===== src/rtl/seq_cla_subtractor.sv =====
// Multi-cycle W-bit subtractor (a + ~b + 1), one DWL-bit carry-lookahead chunk per clock,
// LSB chunk first, with valid/ready handshakes on operand and result sides.
module seq_cla_subtractor #(
    parameter int DWL    = 4,
    parameter int NCHUNK = 4,
    localparam int W     = DWL * NCHUNK,
    localparam int IDXW  = (NCHUNK > 1) ? $clog2(NCHUNK) : 1
) (
    input  logic         clk,
    input  logic         rst,
    input  logic         in_valid,
    output logic         in_ready,
    input  logic [W-1:0] a,
    input  logic [W-1:0] b,
    output logic         out_valid,
    input  logic         out_ready,
    output logic [W-1:0] diff,
    output logic         borrow,
    output logic         ovf,
    output logic         zero
);

    localparam logic [1:0] ST_IDLE = 2'd0;
    localparam logic [1:0] ST_BUSY = 2'd1;
    localparam logic [1:0] ST_DONE = 2'd2;

    logic [1:0]      state_r;
    logic [IDXW-1:0] idx_r;
    logic            carry_r;
    logic [W-1:0]    a_r;
    logic [W-1:0]    b_r;
    logic [W-1:0]    diff_r;
    logic            borrow_r;
    logic            ovf_r;
    logic            zero_r;

    int              base_s;
    logic [DWL-1:0]  p_s;
    logic [DWL-1:0]  g_s;
    logic [DWL:0]    c_s;
    logic [DWL-1:0]  sum_s;
    logic [W-1:0]    new_diff_s;
    logic            last_s;

    // Select the current chunk and form propagate/generate against the inverted subtrahend.
    always_comb begin
        base_s = int'(idx_r) * DWL;
        p_s    = a_r[base_s +: DWL] ^ ~b_r[base_s +: DWL];
        g_s    = a_r[base_s +: DWL] & ~b_r[base_s +: DWL];
        last_s = (idx_r == IDXW'(NCHUNK - 1));
    end

    // Lookahead carries: each c[i+1] is a flat sum of G_j & P_(j+1..i) terms plus P_(0..i) & c_in.
    always_comb begin : lookahead
        logic term;
        logic acc;
        term   = 1'b0;
        acc    = 1'b0;
        c_s    = '0;
        c_s[0] = carry_r;
        for (int i = 0; i < DWL; i++) begin
            term = carry_r;
            for (int k = 0; k <= i; k++) begin
                term = term & p_s[k];
            end
            acc = term;
            for (int j = 0; j <= i; j++) begin
                term = g_s[j];
                for (int k = j + 1; k <= i; k++) begin
                    term = term & p_s[k];
                end
                acc = acc | term;
            end
            c_s[i+1] = acc;
        end
    end

    // Merge this chunk's sum into the running result.
    always_comb begin
        sum_s                    = p_s ^ c_s[DWL-1:0];
        new_diff_s               = diff_r;
        new_diff_s[base_s +: DWL] = sum_s;
    end

    // Control FSM and datapath registers.
    always_ff @(posedge clk or posedge rst) begin
        if (rst) begin
            state_r  <= ST_IDLE;
            idx_r    <= '0;
            carry_r  <= 1'b1;
            a_r      <= '0;
            b_r      <= '0;
            diff_r   <= '0;
            borrow_r <= 1'b0;
            ovf_r    <= 1'b0;
            zero_r   <= 1'b0;
        end else begin
            case (state_r)
                ST_IDLE: begin
                    if (in_valid) begin
                        a_r     <= a;
                        b_r     <= b;
                        idx_r   <= '0;
                        carry_r <= 1'b1;
                        state_r <= ST_BUSY;
                    end
                end
                ST_BUSY: begin
                    diff_r  <= new_diff_s;
                    carry_r <= c_s[DWL];
                    idx_r   <= idx_r + 1'b1;
                    if (last_s) begin
                        borrow_r <= ~c_s[DWL];
                        ovf_r    <= (a_r[W-1] != b_r[W-1]) && (new_diff_s[W-1] != a_r[W-1]);
                        zero_r   <= (new_diff_s == '0);
                        state_r  <= ST_DONE;
                    end
                end
                ST_DONE: begin
                    if (out_ready) begin
                        state_r <= ST_IDLE;
                    end
                end
                default: begin
                    state_r <= ST_IDLE;
                end
            endcase
        end
    end

    // Gating with rst keeps in_ready low for the whole reset window.
    assign in_ready  = (state_r == ST_IDLE) && !rst;
    assign out_valid = (state_r == ST_DONE);
    assign diff      = diff_r;
    assign borrow    = borrow_r;
    assign ovf       = ovf_r;
    assign zero      = zero_r;

endmodule


===== config.mk =====
export PLATFORM = ihp-sg13g2
export DESIGN_NAME = seq_cla_subtractor
export DESIGN_NICKNAME = d
export VERILOG_FILES = /design/src/rtl/seq_cla_subtractor.sv
export SDC_FILE = /design/constraint.sdc
export NUM_CORES = 1
export LEC_CHECK = 0
export ABC_CLOCK_PERIOD_IN_PS = 2150
export BUFFER_PORTS_ARGS = -buffer_cell sg13g2_buf_2
export CAP_MARGIN = 20
export CORE_ASPECT_RATIO = 0.75
export CORE_MARGIN = 20
export CORE_UTILIZATION = 56
export CTS_CLUSTER_SIZE = 7
export DETAILED_ROUTE_END_ITERATION = 8
export PLACE_DENSITY = 0.91
export SLEW_MARGIN = 10
export SYNTH_ARGS = -nofsm -noshare
export SYNTH_HDL_FRONTEND = slang
export SYNTH_SLANG_ARGS = --single-unit

===== constraint.sdc =====
create_clock -name clk -period 2.15 [get_ports clk]
set_clock_uncertainty 0.05 [all_clocks]
set_input_delay 0.1075 -clock clk [delete_from_list [all_inputs] [get_ports clk]]
set_output_delay 0.1075 -clock clk [all_outputs]
set_load 0.03 [all_outputs]

==> flow_metrics.env, run 1 <==
export IMPL_rows=21
export IMPL_clockBufferDepth=2
export IMPL_cts_tree="built"
export IMPL_grt_pass1_vias=2202
export IMPL_rsz0062_at_grt="false"
export IMPL_grtUsageTotal=0.0687
export IMPL_initialDrtViolationCount=78
export IMPL_fmax_mhz=538
export IMPL_fin_nets=377
export IMPL_finalHoldWorstSlack_ns=0.0273
export IMPL_clk_pin_slew_ns=0.05
export IMPL_r2r_slack_ns=0.29
export IMPL_gp_congestion=0.513
export IMPL_worst_setup_path_end_kind="flop"
export IMPL_final_common_cell="buf_2"
export IMPL_n_antenna_cell=0
export IMPL_core_area_mm2=0.00876
export IMPL_cts_setup_buffers=0
export IMPL_die_w_um=151
export IMPL_fp_dieArea_mm2=0.0186
export IMPL_maxSlewHeadroom=0.819
export IMPL_clkLatencyLatePin_ns=0.24
export IMPL_drv_cap=0
export IMPL_final_cell_mix="buf_2, dfrbpq_1, mux2_1, dlygate4sd3_1, buf_1"
export IMPL_crit_fanout=7
export IMPL_vias=2106
export IMPL_hp_class="in -> reg"
export IMPL_crit_type="reg -> reg"
export IMPL_ys_seq_area_frac=0.532
export IMPL_synthFlopType="dfrbpq_1"
export IMPL_grt_max_degree=9
export IMPL_grt_pass1_wl_mm=14.3
export IMPL_initial_core_util=0.589
export IMPL_worst_setup_path_start_kind="flop"
export IMPL_ys_types=32
export IMPL_synth_area_per_cell_um2=22.1
export IMPL_vias_per_cell=6.21
export IMPL_cts_resized=0
export IMPL_setup_viol=0
export IMPL_min_period_ns=1.86
export IMPL_ys_ff_latch=56
export IMPL_tightest_slew_ns=0.454
export IMPL_io_buffers=56
export IMPL_synth_cells=234
export IMPL_cts_buffers=9
export IMPL_synth_nets=270
export IMPL_cts_sinks=56
export IMPL_postRouteAntennaNets=0
export IMPL_dr_pass1_iters=5
export IMPL_crit_required_ns=2.21
export IMPL_antenna_found_initial=0
export IMPL_n_tap_cell=0
export IMPL_drc=0
export IMPL_h_tree_depth=3
export IMPL_cp_arrival_ns=1.92
export IMPL_wl_per_cell_um=29.3
export IMPL_wirelength_mm=9.95
export IMPL_syn_cell_area_mm2=0.00516
export IMPL_dieHeight_um=123
export IMPL_outcome="finished, final reports clean"
export IMPL_drive_gt1_frac=0.212
export IMPL_pin_count=57
export IMPL_hold_violations=0
export IMPL_grt_ovfl_total=0
export IMPL_setup_tns_ns=0
export IMPL_hpwl_mm=7.28
export IMPL_yosys_warnings=1
export IMPL_cts_hold_buf=14
export IMPL_fin_crit_sh=0.865
export IMPL_drv_slew=0
export IMPL_synthToLayoutAreaGrowth_pct=21.6
export IMPL_drv_fanout=0
export IMPL_root_buffer="buf_4"
[registers in the layout, indices dropped and copies added (netlist names), 2 cells and up]
signal   cells
idx_r        2
state_r      2
a_r         16
diff        16
b_r         16
[metrics by stage]
stage | std cells | area (um2) | setup slack, ns | util
final | 339 | 6270 | 0.290 | 0.716
after global routing | 339 | 6270 | 0.184 | 0.716
after CTS | 322 | 5990 | 0.332 | 0.684
after detailed placement | 299 | 5640 | 0.344 | 0.643
after global placement | 299 | 5640 | 0.414 | 0.643
after floorplan | 234 | 5160 | 0.567 | -
[Yosys cell counts (5+ instances only)]
library cell | number | share of area
buf_1 | 5 | 0.0070
nand2b_1 | 9 | 0.016
o21ai_1 | 14 | 0.025
xnor2_1 | 6 | 0.017
a21oi_1 | 6 | 0.011
nand2_1 | 13 | 0.018
mux2_1 | 46 | 0.16
nor2_1 | 15 | 0.021
mux4_1 | 8 | 0.059
nand3_1 | 5 | 0.0088
nor3_1 | 5 | 0.0088
inv_1 | 8 | 0.0084
dfrbpq_1 | 56 | 0.53
nor2b_1 | 5 | 0.0088
[worst max-delay path, stage by stage (launching register included)]
cell	delay (ns)
dfrbpq_1	0.25
buf_2	0.22
mux4_1	0.31
nand2_1	0.08
nand3_1	0.17
xnor2_1	0.17
xnor2_1	0.17
or4_1	0.24
o21ai_1	0.08
[final cells by class]
type	instances	area (um2)
Clock buffer	9	131
Fill cell	376	2490
Inverter	8	43.5
Multi-Input combinational cell	161	2210
Sequential cell	56	2740
Timing Repair Buffer	105	1150
[per-layer routing]
layer   vias up  wire (um)  GRT usage  part of all wire
Metal5        -          7          0           0.00070
Metal4        2        387   0.000721             0.039
Metal2      958       5000      0.157              0.50
Metal1     1099          -          -                 -
Metal3       47       4550      0.121              0.46
[final timing paths]
| path | start | endpoint | cells after the start |
|---|---|---|---|
| max | idx_r[0] | zero | 8 |
| min | out_ready | state_r[1] | 3 |
| max reg2reg | idx_r[0] | zero | 8 |
| min reg2reg | borrow | borrow | 2 |
| max in group asynchronous | rst | b_r[3] | 4 |
| min in group asynchronous | rst | zero | 2 |
[cells by family after synthesis]
| group | Yosys count | synth area share |
|---|---|---|
| and+or+nand+nor | 68 | 0.118 |
| DFF | 56 | 0.532 |
| xor gates and xnor gates | 8 | 0.0225 |
| AOI/OAI and AO/OA | 28 | 0.0548 |
| muxes | 57 | 0.232 |
| buffers and inverters | 17 | 0.0404 |
Power of run 1 is not shown: default switching activity piles up to over one toggle a cycle in this logic, so the estimate is an artifact.
==> run 2, diff against run 1 <==
Settings changed: CORE_ASPECT_RATIO 0.75 to 1.4, CORE_MARGIN 20 to 22.
==> flow_metrics.env, run 2 (synthesized netlist as in run 1, its figures left out) <==
export IMPL_outcome="finished, final reports clean"
export IMPL_wirelength_mm=9.54
export IMPL_synthToLayoutAreaGrowth_pct=21.7
export IMPL_n_antenna_cell=0
export IMPL_cts_sinks=56
export IMPL_maxSlewHeadroom=0.882
export IMPL_grt_max_degree=9
export IMPL_cts_resized=0
export IMPL_drv_cap=0
export IMPL_cts_tree="built"
export IMPL_wl_per_cell_um=28.1
export IMPL_clkLatencyLatePin_ns=0.23
export IMPL_vias_per_cell=6.22
export IMPL_crit_fanout=6
export IMPL_grt_pass1_vias=1966
export IMPL_die_w_um=125
export IMPL_dr_wl_metal4_um=671
export IMPL_drive_gt1_frac=0.212
export IMPL_root_buffer="buf_4"
export IMPL_min_period_ns=1.87
export IMPL_rsz0062_at_grt="false"
export IMPL_initial_core_util=0.584
export IMPL_final_common_cell="buf_2"
export IMPL_cts_setup_buffers=0
export IMPL_tightest_slew_ns=0.296
export IMPL_crit_type="reg -> reg"
export IMPL_initialDrtViolationCount=110
export IMPL_drv_slew=0
export IMPL_pin_count=57
export IMPL_metal3_length_mm=3.38
export IMPL_worst_setup_path_start_kind="flop"
export IMPL_n_tap_cell=0
export IMPL_clk_pin_slew_ns=0.05
export IMPL_core_area_mm2=0.00884
export IMPL_place_inst=300
export IMPL_grt_pass1_wl_mm=13.1
export IMPL_gp_congestion=0.524
export IMPL_worst_setup_path_end_kind="flop"
export IMPL_drv_fanout=0
export IMPL_fmax_mhz=535
export IMPL_top_layer="Metal5"
export IMPL_postRouteAntennaNets=0
export IMPL_rows=29
export IMPL_setup_viol=0
export IMPL_final_cell_mix="buf_2, dfrbpq_1, mux2_1, dlygate4sd3_1, buf_1"
export IMPL_dieHeight_um=158
export IMPL_crit_required_ns=2.21
export IMPL_io_buffers=56
export IMPL_hpwl_mm=7.31
export IMPL_clockBufferDepth=2
export IMPL_fin_nets=378
export IMPL_finalHoldWorstSlack_ns=0.0318
export IMPL_dr_pass1_iters=4
export IMPL_grtUsageTotal=0.0629
export IMPL_wl_metal2_mm=5.47
export IMPL_drc=0
export IMPL_setup_tns_ns=0
export IMPL_setup_ws_ns=0.283
export IMPL_h_tree_depth=3
export IMPL_grt_ovfl_total=0
export IMPL_hp_class="in -> reg"
export IMPL_fin_crit_sh=0.869
export IMPL_final_cells=340
export IMPL_hold_violations=0
export IMPL_antenna_found_initial=0
export IMPL_cts_buffers=9
export IMPL_vias=2116
export IMPL_cp_arrival_ns=1.92
export IMPL_fp_dieArea_mm2=0.0197
export IMPL_dp_slack_ns=0.285
==> run 2: changes by cell type in the layout (fill, tap and decap cells not counted), sizes merged <==
cell	delta
buf	+1
==> run 2: path summary, 6_finish.rpt <==
kind,start,end,slack [ns],cells after the start
setup / recovery,idx_r[0],zero,0.28,8
hold / removal,out_ready,state_r[1],0.03,3
setup reg to reg,idx_r[0],zero,0.28,8
hold reg to reg,borrow,borrow,0.24,2
max in group asynchronous,rst,b_r[3],1.42,4
min in group asynchronous,rst,diff[14],0.15,2
==> run 2: metal layers <==
metal / up-vias / GRT usage
Metal5: - / 0
Metal4: 2 / 0.00394
Metal3: 91 / 0.0769
Metal2: 912 / 0.187
Metal1: 1111 / -
==> run 2: final cells by class <==
cell class	instances	area (um2)
Timing Repair Buffer	106	1150
Inverter	8	43.5
Multi-Input combinational cell	161	2210
Sequential cell	56	2740
Clock buffer	9	131
Fill cell	377	2560
==> run 2: metrics by stage <==
| stage | utilization | instance area (um2) |
|---|---|---|
| floorplan | - | 5160 |
| global placement | 0.638 | 5640 |
| detailed placement | 0.638 | 5640 |
| CTS | 0.661 | 5840 |
| global route | 0.710 | 6280 |
| finish | 0.710 | 6280 |
==> run 2: critical path, cell delays in order, from the launching register on <==
cell,delay [ns]
dfrbpq_1,0.31
buf_1,0.24
mux4_1,0.32
nand2b_2,0.15
and4_1,0.15
nor2_1,0.17
o21ai_1,0.10
or4_1,0.17
o21ai_1,0.08
==> run 2: repair_timing <==
| item | 4_1_cts | 5_1_grt |
|---|---|---|
| hold buffers | 4 | 27 |
| endpoints found under the hold margin | 4 | 27 |
| setup endpoints to repair | 0 | 0 |
Power of run 2 is left out for the same reason.
==> run 3, diff against run 2 <==
Settings changed: CORE_UTILIZATION 56 to 51, PLACE_DENSITY 0.91 to 0.85.
==> flow_metrics.env, run 3 (synthesized netlist as in run 1, its figures left out) <==
export IMPL_initialDrtViolationCount=130
export IMPL_drv_fanout=0
export IMPL_n_antenna_cell=0
export IMPL_core_area_mm2=0.00990
export IMPL_holdPathEnd="b_r[11]"
export IMPL_clockBufferDepth=2
export IMPL_rr_startpoint="idx_r[0]"
export IMPL_outcome="finished, final reports clean"
export IMPL_r2r_slack_ns=0.29
export IMPL_cp_arrival_ns=1.92
export IMPL_synthToLayoutAreaGrowth_pct=22.0
export IMPL_crit_fanout=7
export IMPL_root_buffer="buf_4"
export IMPL_drive_gt1_frac=0.211
export IMPL_clkLatencyLatePin_ns=0.24
export IMPL_crit_type="reg -> reg"
export IMPL_n_tap_cell=0
export IMPL_postRouteAntennaNets=0
export IMPL_tightest_slew_ns=0.316
export IMPL_grt_pass1_vias=2105
export IMPL_drv_cap=0
export IMPL_grt_pass1_wl_mm=14.1
export IMPL_drc=0
export IMPL_cts_hold_buf=24
export IMPL_drv_slew=0
export IMPL_h_tree_depth=3
export IMPL_wl_metal2_mm=5.72
export IMPL_regArea_mm2=0.00274
export IMPL_multi_input_area_mm2=0.00221
export IMPL_io_buffers=56
export IMPL_clk_pin_slew_ns=0.05
export IMPL_holdPathStages=2
export IMPL_worst_setup_path_end_kind="flop"
export IMPL_final_common_cell="buf_2"
export IMPL_gp_congestion=0.513
export IMPL_fillers=484
export IMPL_cts_buffers=9
export IMPL_maxSlewHeadroom=0.874
export IMPL_grtUsageTotal=0.0635
export IMPL_die_w_um=129
export IMPL_dr_pass1_iters=4
export IMPL_fin_crit_sh=0.864
export IMPL_cts_resized=0
export IMPL_reg2regPathDepth=9
export IMPL_fin_nets=380
export IMPL_hold_violations=0
export IMPL_hp_class="in -> reg"
export IMPL_initial_core_util=0.521
export IMPL_setup_viol=0
export IMPL_hpwl_mm=7.45
export IMPL_min_delay_start="b[11]"
export IMPL_fp_dieArea_mm2=0.0210
export IMPL_fmax_mhz=538
export IMPL_crit_required_ns=2.22
export IMPL_r2r_end="ovf"
export IMPL_antenna_found_initial=0
export IMPL_slowest_stage="dfrbpq_1"
export IMPL_dieHeight_um=163
export IMPL_path_cells="buf_1, mux4_1, buf_1, inv_1, nor3_1, mux2_1, or3_1, a22oi_1, a21oi_1"
export IMPL_grt_max_degree=9
export IMPL_metal3_length_mm=3.32
export IMPL_vias=2058
export IMPL_min_period_ns=1.86
export IMPL_wirelength_mm=9.40
export IMPL_setup_tns_ns=0
export IMPL_vias_per_cell=6.02
export IMPL_cts_setup_buffers=0
export IMPL_rows=31
export IMPL_crit_top_cell="buf_1"
export IMPL_pin_count=57
export IMPL_dr_wl_metal4_um=350
export IMPL_worst_setup_path_start_kind="flop"
export IMPL_final_cell_mix="buf_2, dfrbpq_1, mux2_1, dlygate4sd3_1, buf_1"
export IMPL_cts_sinks=56
export IMPL_grt_ovfl_total=0
export IMPL_wl_per_cell_um=27.5
export IMPL_max_stage_delay_ns=0.32
export IMPL_rsz0062_at_grt="false"
export IMPL_cts_tree="built"
-- run 3: cell count changes in the layout (fill, tap and decap cells not counted), sizes merged --
cell / previous run / this run
buf: 84 / 86
-- run 3: layer usage --
layer,up-vias,track usage,share of wire
Metal3,58,0.0804,0.35
Metal2,891,0.184,0.61
Metal5,-,0,0.0013
Metal1,1107,-,-
Metal4,2,0.00157,0.037
-- run 3: worst max-delay path: cells and delay by family (launching register included) --
family / cells / cell delay (ns)
compound gates: 2 / 0.15
buf+inv: 3 / 0.50
flops: 1 / 0.32
simple gates: 2 / 0.26
mux: 2 / 0.45
-- run 3: how the worst max path moves through the flow --
stage,start,cells after the start,end,slack [ns]
finish,idx_r[0],9,ovf,0.29
floorplan,idx_r[0],8,ovf,0.57
detailed placement,idx_r[0],9,ovf,0.31
global route,idx_r[0],8,carry_r,0.17
global placement,idx_r[0],8,ovf,0.37
CTS,idx_r[0],7,diff[6],0.30
-- run 3: area by class of cell --
| type | count | share of cell area |
|---|---|---|
| flip-flops and latches | 56 | 0.436 |
| multi-input cells | 161 | 0.351 |
| repair buffers | 108 | 0.186 |
| clock buffers | 9 | 0.0208 |
| inverters | 8 | 0.00692 |
-- run 3: stage by stage --
step / area [um2] / utilization / worst slack, ns / hold slack [ns] / instances
6_report: 6290 / 0.636 / 0.291 / 0.0323 / 342
5_1_grt: 6290 / 0.636 / 0.175 / 0.00246 / 342
4_1_cts: 6180 / 0.624 / 0.297 / 0.000242 / 335
3_5_place_dp: 5660 / 0.571 / 0.313 / 0.227 / 302
3_3_place_gp: 5660 / 0.571 / 0.369 / 0.225 / 302
2_1_floorplan: 5160 / - / 0.567 / 0.186 / 234
Power of run 3 is left out for the same reason.
